==> src/rtl/prefetch_queue.sv <==
// prefetch_queue: instruction prefetch FIFO with credit-based fetch and jump redirect.
// Ports: clock/resetN, program_address/fetch_req/data_b (RAM), jump/jump_address,
//   next_instruction/instr_valid/instr_ready (consumer), level (occupancy).
module prefetch_queue #(
  parameter int          DEPTH    = 4,
  parameter logic [15:0] RESET_PC = 16'h0000
) (
  input  logic                     clock,
  input  logic                     resetN,
  output logic [15:0]              program_address,
  output logic                     fetch_req,
  input  logic [7:0]               data_b,
  input  logic                     jump,
  input  logic [15:0]              jump_address,
  output logic [7:0]               next_instruction,
  output logic                     instr_valid,
  input  logic                     instr_ready,
  output logic [$clog2(DEPTH):0]   level
);

  localparam int PW = $clog2(DEPTH);
  localparam int LW = PW + 1;

  typedef enum logic [1:0] {
    RUN,
    STALL,
    REDIRECT
  } state_t;

  state_t          state;
  state_t          state_nxt;
  logic            started;
  logic            inflight;
  logic [PW-1:0]   wr_ptr;
  logic [PW-1:0]   rd_ptr;
  logic [7:0]      mem [DEPTH];
  logic            credit;
  logic            push;
  logic            pop;

  // A returning byte always needs a slot, so it
  // counts against capacity while in flight.
  assign credit = ((LW+1)'(level) + (LW+1)'(inflight))
                  < (LW+1)'(DEPTH);

  assign push = inflight && !jump;
  assign pop  = instr_valid && instr_ready && !jump;

  assign instr_valid      = (level != '0);
  assign next_instruction = instr_valid ? mem[rd_ptr] : 8'h00;

  always_comb begin
    state_nxt = state;
    fetch_req = 1'b0;
    if (jump) begin
      state_nxt = REDIRECT;
    end else begin
      unique case (state)
        RUN: begin
          // Hold off the very first fetch until one
          // edge after reset release.
          if (started) begin
            if (credit) fetch_req = 1'b1;
            else        state_nxt = STALL;
          end
        end
        STALL: begin
          if (credit) state_nxt = RUN;
        end
        REDIRECT: begin
          fetch_req = 1'b1;
          state_nxt = RUN;
        end
        default: state_nxt = RUN;
      endcase
    end
  end

  always_ff @(posedge clock or negedge resetN) begin
    if (!resetN) begin
      state   <= RUN;
      started <= 1'b0;
    end else begin
      state   <= state_nxt;
      started <= 1'b1;
    end
  end

  always_ff @(posedge clock or negedge resetN) begin
    if (!resetN) begin
      program_address <= RESET_PC;
      inflight        <= 1'b0;
    end else if (jump) begin
      program_address <= jump_address;
      inflight        <= 1'b0;
    end else begin
      inflight <= fetch_req;
      if (fetch_req)
        program_address <= program_address + 16'd1;
    end
  end

  always_ff @(posedge clock or negedge resetN) begin
    if (!resetN) begin
      wr_ptr <= '0;
      rd_ptr <= '0;
      level  <= '0;
    end else if (jump) begin
      wr_ptr <= '0;
      rd_ptr <= '0;
      level  <= '0;
    end else begin
      if (push) wr_ptr <= wr_ptr + PW'(1);
      if (pop)  rd_ptr <= rd_ptr + PW'(1);
      unique case ({push, pop})
        2'b10:   level <= level + LW'(1);
        2'b01:   level <= level - LW'(1);
        default: level <= level;
      endcase
    end
  end

  // Storage needs no reset; instr_valid masks
  // stale entries.
  always_ff @(posedge clock) begin
    if (push && resetN)
      mem[wr_ptr] <= data_b;
  end

endmodule

==> config.mk <==
export PLATFORM = ihp-sg13g2
export DESIGN_NAME = prefetch_queue
export DESIGN_NICKNAME = d
export VERILOG_FILES = /design/src/rtl/prefetch_queue.sv
export SDC_FILE = /design/constraint.sdc
export NUM_CORES = 1
export LEC_CHECK = 0
export BUFFER_PORTS_ARGS = -buffer_cell sg13g2_buf_2
export CORE_MARGIN = 20
export CORE_UTILIZATION = 41
export CTS_CLUSTER_DIAMETER = 30
export DETAILED_ROUTE_END_ITERATION = 8
export GPL_ROUTABILITY_DRIVEN = 0
export PLACE_DENSITY = 0.77
export SLEW_MARGIN = 20
export SYNTH_ARGS = -nofsm -noshare
export SYNTH_HDL_FRONTEND = slang
export SYNTH_SLANG_ARGS = --single-unit
==> constraint.sdc <==
create_clock -name clock -period 1.2 [get_ports clock]
set_input_delay 0.12 -clock clock [delete_from_list [all_inputs] [get_ports clock]]
set_output_delay 0.12 -clock clock [all_outputs]
set_load 0.02 [all_outputs]
# Word-level counts from Yosys, hierarchy flattened
# Memories as Yosys holds them, arrays and structs flattened.
# Index checks and enable logic that the tools add are counted.
[op_classes]
add_sub_neg = 6
n_lt_le_gt_ge = 1
eq_ne = 7
n_mux = 21
reduce_logical = 12
[ops]
columns = ["op", "n"]
rows = [
  ["2-to-1 mux 16 bit", 2],
  ["adder 16 x 1 -> 16 bit (second input constant)", 1],
  ["2-to-1 mux 2 bit", 8],
  ["!= test 3 bit (second input constant)", 3],
  ["2-to-1 mux 8 bit", 1],
  ["2-to-1 mux 1 bit", 6],
  ["case mux 3 bit (2 select lines)", 1],
  ["nonzero test 2 bit", 3],
  ["nonzero test 3 bit", 2],
  ["adder 2 x 1 -> 2 bit (second input constant)", 2],
  ["adder 3 x 1 -> 4 bit", 1],
  ["equality test 2 x 1 -> 1 bit (second input constant)", 2],
  ["equality test 2 bit (second input constant)", 2],
  ["logical AND 1 bit", 4],
  ["less-than comparator 4 x 3 -> 1 bit (second input constant)", 1],
  ["case mux 2 bit (2 select lines)", 1],
  ["adder 3 x 1 -> 3 bit (second input constant)", 1],
  ["2-to-1 mux 3 bit", 1],
  ["AND reduction 3 bit", 1],
  ["subtractor 3 x 1 -> 3 bit (second input constant)", 1],
  ["zero test 2 bit", 1],
  ["case mux 1 bit (2 select lines)", 1],
  ["zero test 1 bit", 1],
]
[word_totals]
register_bits = 27
ram_bits = 32
in_bits = 28
output_inout_bits = 29
wordCells = 55
n_memories = 1
[memory_table]
columns = ["name", "depth", "width", "rd", "rd_ports_with_merged_regs", "write_ports", "line_no", "text"]
rows = [
  ["mem", 4, 8, 1, 0, 1, "36", "logic [7:0] mem [DEPTH];"],
]

# Logic depth before layout (Yosys ltp)
# Gate-level depths: netlist (run 1).
[depth]
ltp_word = 8
ltp_mapped = 7
depth_no_buf = 5

# Worst setup path before layout (run 1)
# OpenSTA, ideal clock, no wires.
[synth_timing]
path_kind = "reg2reg"
start = "register program_address[2]"
end = "register program_address[11]"
setup_time_ps = 119
arrival_time_ps = 1069
required_time_ps = 1081
slack_ps = 13
stages_incl_launch_ff = 7
n_path_buf = 1
period_less_slack_ps = 1187
cell_sequence = "dfrbpq_1 > and4_1 > buf_2 > nand4_1 > a21oi_1 > mux2_1 > a21o_1"
[synth_between]
elab_chain_cells = 3
[synth_lines]
columns = ["element", "line_no", "text"]
rows = [
  ["from (decl)", "10", "output logic [15:0] program_address,"],
  ["from (signal assigned)", "94", "program_address <= jump_address;"],
  ["from (signal assigned)", "99", "program_address <= program_address + 16'd1;"],
  ["adder 16 x 1 -> 16 bit", "99", ""],
  ["2-to-1 mux 16 bit", "98", "if (fetch_req)"],
  ["2-to-1 mux 16 bit", "93", "end else if (jump) begin"],
]
# No other way between the ends. The select of a mux whose other input is x is not followed.
# A chain may end at the register's enable or synchronous reset.

# Worst setup path in the final report (run 1)
[layout_timing]
start = "register level[0]"
end = "output next_instruction[1]"
[layout_between]
elab_chain_cells = 2
[layout_lines]
columns = ["element", "line_no", "text"]
rows = [
  ["from (decl)", "18", "output logic [$clog2(DEPTH):0] level"],
  ["from (signal assigned)", "116", "2'b10: level <= level + LW'(1);"],
  ["from (signal assigned)", "117", "2'b01: level <= level - LW'(1);"],
  ["from (signal assigned)", "118", "default: level <= level;"],
  ["nonzero test 3 bit", "49", "assign instr_valid = (level != '0);"],
  ["2-to-1 mux 8 bit", "50", "assign next_instruction = instr_valid ? mem[rd_ptr] : 8'h00;"],
  ["to (decl)", "15", "output logic [7:0] next_instruction,"],
]
# No other way between the ends.

==> results_dict.tcl, run 1 <==
set metrics [dict create \
    outcome "complete, but fails checks" \
    violations "max-fanout violations, negative setup slack" \
    synth.yosys.seq_area_share 0.528 \
    yosys_warnings 1 \
    numCtsBuffers 17 \
    root_buffer "buf_4" \
    die-width_um 156 \
    first_global_vias 2545 \
    timing.slew.headroom 0.893 \
    finalSetupTns_ps -134 \
    tightest_slew_ps 267 \
    clock-sinks 59 \
    hpwlAfterDp_mm 8.01 \
    critPathKind "flop to output pin" \
    cp_max_fo 6 \
    synth_area_per_cell_um2 20.9 \
    critPathSlowestCell "or3_2" \
    ant_nets 0 \
    p_leak_uw 0.388 \
    vias 2448 \
    clockBufferDepth 2 \
    die_area_um2 24200 \
    arrival_ps 1110 \
    synth_area_um2 5470 \
    final.setup.worst_slack_ps -28.4 \
    die_h_um 156 \
    maxCapViolations 0 \
    clock.fmax_mhz 814 \
    yosys.cell_types.count 34 \
    fin_area_um2 7450 \
    row_count 29 \
    rrSetupSlack_ps 50 \
    seqPwrFrac 0.549 \
    path_cells "buf_8 > or3_2 > buf_8 > and2_2 > buf_8" \
    critPathMaxStageDelay_ps 240 \
    final.setup_skew_ps 7.12 \
    port-buffer-count 56 \
    p_comb_frac 0.179 \
    drive_above_1_share 0.253 \
    clk_latency_ps 330 \
    peakVddDrop_uv 14400 \
    firstDrtPassIters 4 \
    p_clk_frac 0.272 \
    grt_max_degree 17 \
    path_buf_inv 3 \
    drtIter0Drc 176 \
    fill_cells 612 \
    ys.flop_type "dfrbpq_1" \
    h-tree-depth 4 \
    use_metal3 0.0885 \
    clkTransAtPathRegs_ps 30 \
    cp-start-kind "flop" \
    syn2layout_area_growth_pct 36.1 \
    cp-end-kind "output pin" \
    final_cell_mix "buf_2, dfrbpq_1, mux2_1" \
    critPathRequiredTime_ps 1080 \
    ios 57 \
    routed_wl_mm 11.1 \
    grt_util_metal4 0.00230 \
    grt_use_metal2 0.174 \
    cp_top_family "simple AND/OR/NAND/NOR gates" \
    grt_use_total 0.0634 \
    avgViaCountPerCell 5.69 \
    crit_top_cell "buf_8" \
    slew_violations 0 \
    placed_area_um2 6300 \
    grt_first_pass_wirelength_mm 17.0 \
    layout.nets 455 \
    antenna_found_initial 0 \
    num_tap_cells 0 \
    post_drt_wl_per_cell_um 25.8 \
    layout_commonest_cell "buf_2" \
    p_int_uw 4710 \
    diodes 0 \
    post-route-period-util 1.02 \
    design.core.area_um2 12600 \
    fin_crit_ps 1230 \
    finalHoldWorstSlack_ps 10.3 \
    drv_fanout 1 \
    drc 0 \
    synth_seq_cells 59 \
    finalHoldViolations 0 \
    hp-class "primary input to flop" \
    cts_tree "built" \
    grt.busiest_layer "Metal2" \
    p_sw_uw 1160 \
    netlist_instances 262 \
    setup_violations 6 \
    powerDensity_nw_per_um2 788 \
    rsz0062_at_grt "true" \
    swShare 0.197 \
    final_util 0.590 \
    grt_overflow 0 \
    start_util 0.433 \
]
cells in the mapped netlist, types with 2 or more instances:
library cell | n | share of area
a21o_1 | 6 | 0.014
nor2_1 | 13 | 0.017
nand2_1 | 19 | 0.025
a21oi_1 | 13 | 0.022
buf_2 | 5 | 0.0083
buf_1 | 7 | 0.0093
nand2b_1 | 3 | 0.0050
mux4_1 | 8 | 0.056
and4_1 | 5 | 0.013
o21ai_1 | 10 | 0.017
and3_1 | 2 | 0.0046
and2_1 | 9 | 0.015
inv_1 | 6 | 0.0060
mux2_1 | 38 | 0.13
nor3_1 | 3 | 0.0050
nand3b_1 | 2 | 0.0046
nand4_1 | 8 | 0.016
a22oi_1 | 3 | 0.0059
dfrbpq_1 | 59 | 0.53
nand3_1 | 10 | 0.017
nor2b_1 | 7 | 0.012
nor2_2 | 2 | 0.0040
xor2_1 | 5 | 0.013
xnor2_1 | 9 | 0.024
power groups by stage:
stage | registers (uW) | logic [uW] | clock network [uW]
detailed placement | 3230 | 862 | 0
CTS | 3220 | 992 | 1610
finish | 3220 | 1050 | 1600
global route | 3250 | 1140 | 1700
floorplan | 3240 | 543 | 0
global placement | 3220 | 839 | 0
layout make-up:
cell class	instances	area, um2	share of cell area
clock inverter	5	27.2	0.00365
tie	33	240	0.0322
multi-input combinational	182	2410	0.324
inverter	6	34.5	0.00463
sequential	59	2900	0.389
clock buffer	17	392	0.0526
timing repair buffer	128	1450	0.194
per-stage QoR:
| step | std cells | total power (uW) | setup WS [ps] |
|---|---|---|---|
| finish | 430 | 5870 | -28.4 |
| floorplan | 294 | 3780 | 12.5 |
| detailed placement | 368 | 4100 | 43.2 |
| global placement | 368 | 4060 | 59.1 |
| CTS | 412 | 5830 | -23.6 |
| global route | 430 | 6080 | -92.5 |
routing by layer:
layer   wire length [um]  vias to the layer above
Metal1                 -                     1291
Metal2              6460                     1105
Metal3              4250                       52
Metal4               370                        0
Metal5                 0                        -
logic make-up after synthesis:
| kind of cell | after synthesis | share of synthesized area |
|---|---|---|
| XOR/XNOR | 14 | 0.0371 |
| AND/OR/NAND/NOR | 87 | 0.149 |
| multiplexers | 47 | 0.185 |
| buffers and inverters | 20 | 0.0361 |
| other | 1 | 0.00133 |
| AO/OA/AOI/OAI | 34 | 0.0633 |
| flip-flops | 59 | 0.528 |
flip-flops by register name, summed over array words and instances, names as in the netlist:
| name | flops |
|---|---|
| inflight | 1 |
| level | 3 |
| mem | 32 |
| program_address | 16 |
| rd_ptr | 2 |
| started | 1 |
| state | 2 |
| wr_ptr | 2 |
what timing repair did:
item,in CTS,in global routing
gates cloned,0,0
endpoints found under the setup margin,10,28
endpoints found under the hold margin,19,22
setup buffers,6,9
pin swaps,2,7
hold buffers,16,9
resized for setup,23,11
worst register-to-register path, stage delays in order, from the launching register on:
cell and delay (ps):
dfrbpq_1 230, and4_1 220, nand4_1 170, a21oi_2 130, mux2_1 180, a21o_1 110
final timing paths:
| check | startpoint | endpoint | depth (start not counted) |
|---|---|---|---|
| max in group asynchronous | resetN | program_address[4]$_DFFE_PN0P_ | 4 |
| hold reg to reg | state[1]$_DFFE_PN0P_ | state[0]$_DFFE_PN0P_ | 1 |
| setup / recovery | level[0]$_DFFE_PN0P_ | next_instruction[1] | 5 |
| min in group asynchronous | resetN | program_address[8]$_DFFE_PN0P_ | 2 |
| setup reg to reg | program_address[9]$_DFFE_PN0P_ | program_address[14]$_DFFE_PN0P_ | 5 |
| hold / removal | jump_address[15] | program_address[15]$_DFFE_PN0P_ | 3 |
No activity file was read; power rests on OpenSTA's default activity.
==> run 2: changes to the inputs <==
--- a/config.mk
+++ b/config.mk
@@ -7,11 +7,11 @@
 export LEC_CHECK = 0
 export BUFFER_PORTS_ARGS = -buffer_cell sg13g2_buf_2
 export CORE_MARGIN = 20
-export CORE_UTILIZATION = 41
+export CORE_UTILIZATION = 51
 export CTS_CLUSTER_DIAMETER = 30
 export DETAILED_ROUTE_END_ITERATION = 8
 export GPL_ROUTABILITY_DRIVEN = 0
-export PLACE_DENSITY = 0.77
+export PLACE_DENSITY = 0.9
 export SLEW_MARGIN = 20
 export SYNTH_ARGS = -nofsm -noshare
 export SYNTH_HDL_FRONTEND = slang
==> run 2 against run 1 <==
The run still ends with max-fanout violations, negative setup slack unresolved; utilization grew 14 points; power up 0.35%; clock power hardly changed; die area is 15% lower; register-to-register slack worse by 90 ps; routed wire length up 24%; first-iteration DRC count grew 110%; sequential share of layout area increased by 0.28 points; largest power group unchanged; count of clock-buffer cells in the layout unchanged; critical path depth is 2 higher.
==> results_dict.tcl, run 2 (synthesis gave the netlist of run 1 again) <==
set metrics [dict create \
    clk_latency_ps 330 \
    swShare 0.206 \
    metal3_length_mm 5.28 \
    hp-class "primary input to flop" \
    reg2reg_from "inflight$_DFF_PN0_" \
    top_register "mem" \
    antenna_found_initial 0 \
    ant_nets 0 \
    worstHoldStart "data_b[2]" \
    arrival_ps 1440 \
    p_sw_uw 1220 \
    p_int_uw 4680 \
    routed_wl_mm 13.7 \
    powerDensity_nw_per_um2 797 \
    path_buf_inv 2 \
    final.setup_skew_ps 4.18 \
    clockBufferDepth 2 \
    grt_first_pass_wirelength_mm 18.1 \
    start_util 0.540 \
    cp_top_family "simple AND/OR/NAND/NOR gates" \
    post-place-ws_ps 24.7 \
    die_h_um 144 \
    slew_violations 0 \
    firstDrtPassIters 4 \
    largest_register_ffs 32 \
    cp-end-kind "flop" \
    critPathMaxStageDelay_ps 220 \
    design.core.area_um2 10100 \
    final.setup.worst_slack_ps -41.2 \
    multi_input_area_um2 2390 \
    seqPwrFrac 0.549 \
    cp_max_fo 5 \
    regArea_um2 2900 \
    min_to "mem[0][2]$_DFFE_PP_" \
    post-route-period-util 1.03 \
    h-tree-depth 4 \
    finalPower_uw 5890 \
    hold_depth 2 \
    num_tap_cells 0 \
    reg_top3 "mem x32, program_address x16, level x3" \
    maxCapViolations 0 \
    top_layer_used "Metal5" \
    path_cells "nand3_1 > nand3_1 > buf_4 > buf_1 > a21oi_1 > xnor2_1 > o21ai_1" \
    final_cell_mix "buf_2, dfrbpq_1, buf_1" \
    rsz0062_at_grt "true" \
    vias 2774 \
    die-width_um 144 \
    diodes 0 \
    post_drt_wl_per_cell_um 32.0 \
    grt_use_total 0.0822 \
    drive_above_1_share 0.233 \
    clkTransAtPathRegs_ps 30 \
    syn2layout_area_growth_pct 35.1 \
    row_count 26 \
    cp-start-kind "flop" \
    p_clk_frac 0.271 \
    rr_endpoint "program_address[8]$_DFFE_PN0P_" \
    drc 0 \
    peakVddDrop_uv 8730 \
    clock-sinks 59 \
    ios 57 \
    tightest_slew_ps 293 \
    p_leak_uw 0.240 \
    fin_crit_ps 1240 \
    reg2regPathDepth 7 \
    grt_overflow 0 \
    wl_metal4_mm 1.23 \
    root_buffer "buf_4" \
    clock.fmax_mhz 806 \
    timing.slew.headroom 0.883 \
    fill_cells 391 \
    critPathKind "flop to flop" \
    critPathSlowestCell "dfrbpq_2" \
    drtIter0Drc 361 \
    grt_max_degree 17 \
    avgViaCountPerCell 6.47 \
    setup_violations 8 \
    crit_top_cell "nand3_1" \
    critPathRequiredTime_ps 1400 \
    first_global_vias 2615 \
    finalHoldViolations 0 \
    die_area_um2 20600 \
    layout.nets 454 \
    drv_fanout 1 \
    violations "max-fanout violations, negative setup slack" \
    numCtsBuffers 17 \
    wl_metal2_mm 7.19 \
    rrSetupSlack_ps -40 \
    outcome "complete, but fails checks" \
    cts_tree "built" \
    p_comb_frac 0.180 \
    port-buffer-count 56 \
    hpwlAfterDp_mm 7.99 \
]
-- run 2: cell count changes in the layout (fill, tap and decap cells not counted), moves of 2 or more --
cell	before	now
and2_1	7	9
buf_1	31	39
dlygate4sd3_1	25	20
and2_2	2	0
buf_2	61	54
buf_4	1	3
-- run 2: layout make-up --
type,count,share of cell area
Clock buffer,17,0.0530
Clock inverter,5,0.00368
Inverter,6,0.00442
Multi-Input combinational cell,182,0.324
Sequential cell,59,0.392
Tie cell,33,0.0324
Timing Repair Buffer,127,0.191
-- run 2: power by group through the flow --
stage / Sequential (uW) / Clock (uW) / Combinational (uW)
floorplan: 3240 / 0 / 543
global placement: 3230 / 0 / 830
detailed placement: 3240 / 0 / 852
CTS: 3220 / 1590 / 954
global route: 3250 / 1680 / 1120
finish: 3230 / 1600 / 1060
-- run 2: metrics by stage --
stage / instance area, um2 / util / setup TNS, ps / hold slack, ps / cells
after CTS: 7090 / 0.699 / -5.00 / 2.86 / 407
final: 7400 / 0.729 / -170 / 18.3 / 429
after floorplan: 5700 / - / 0 / 202 / 294
after global placement: 6270 / 0.618 / 0 / 267 / 364
after global routing: 7400 / 0.729 / -1140 / -3.31 / 429
after detailed placement: 6270 / 0.618 / 0 / 268 / 364
-- run 2: what timing repair did --
action,in CTS,in global routing
setup buffers,5,18
resized for setup,16,11
hold buffers,16,4
endpoints found under the hold margin,17,5
pin swaps,2,6
endpoints found under the setup margin,10,37
-- run 2: worst max path at each step --
stage,from,to,slack (ps),cells past startpoint
final,inflight$_DFF_PN0_,program_address[8]$_DFFE_PN0P_,-40,7
after global routing,inflight$_DFF_PN0_,fetch_req,-100,5
after CTS,started$_DFF_PN0_,fetch_req,-5,5
after detailed placement,inflight$_DFF_PN0_,mem[1][6]$_DFFE_PP_,20,5
after global placement,program_address[4]$_DFFE_PN0P_,program_address[11]$_DFFE_PN0P_,90,5
after floorplan,program_address[2]$_DFFE_PN0P_,program_address[11]$_DFFE_PN0P_,10,6
-- run 2: worst reg2reg max path, stage delays in order (launching register included) --
cell and delay [ps]:
dfrbpq_2 220, nand3_1 150, nand3_1 110, buf_4 120
buf_1 140, a21oi_1 150, xnor2_1 130, o21ai_1 100
-- run 2: metal layers --
| metal | vias to the layer above | global-route usage |
|---|---|---|
| Metal4 | 6 | 0.00736 |
| Metal1 | 1293 | - |
| Metal2 | 1299 | 0.225 |
| Metal3 | 176 | 0.111 |
| Metal5 | - | 0 |
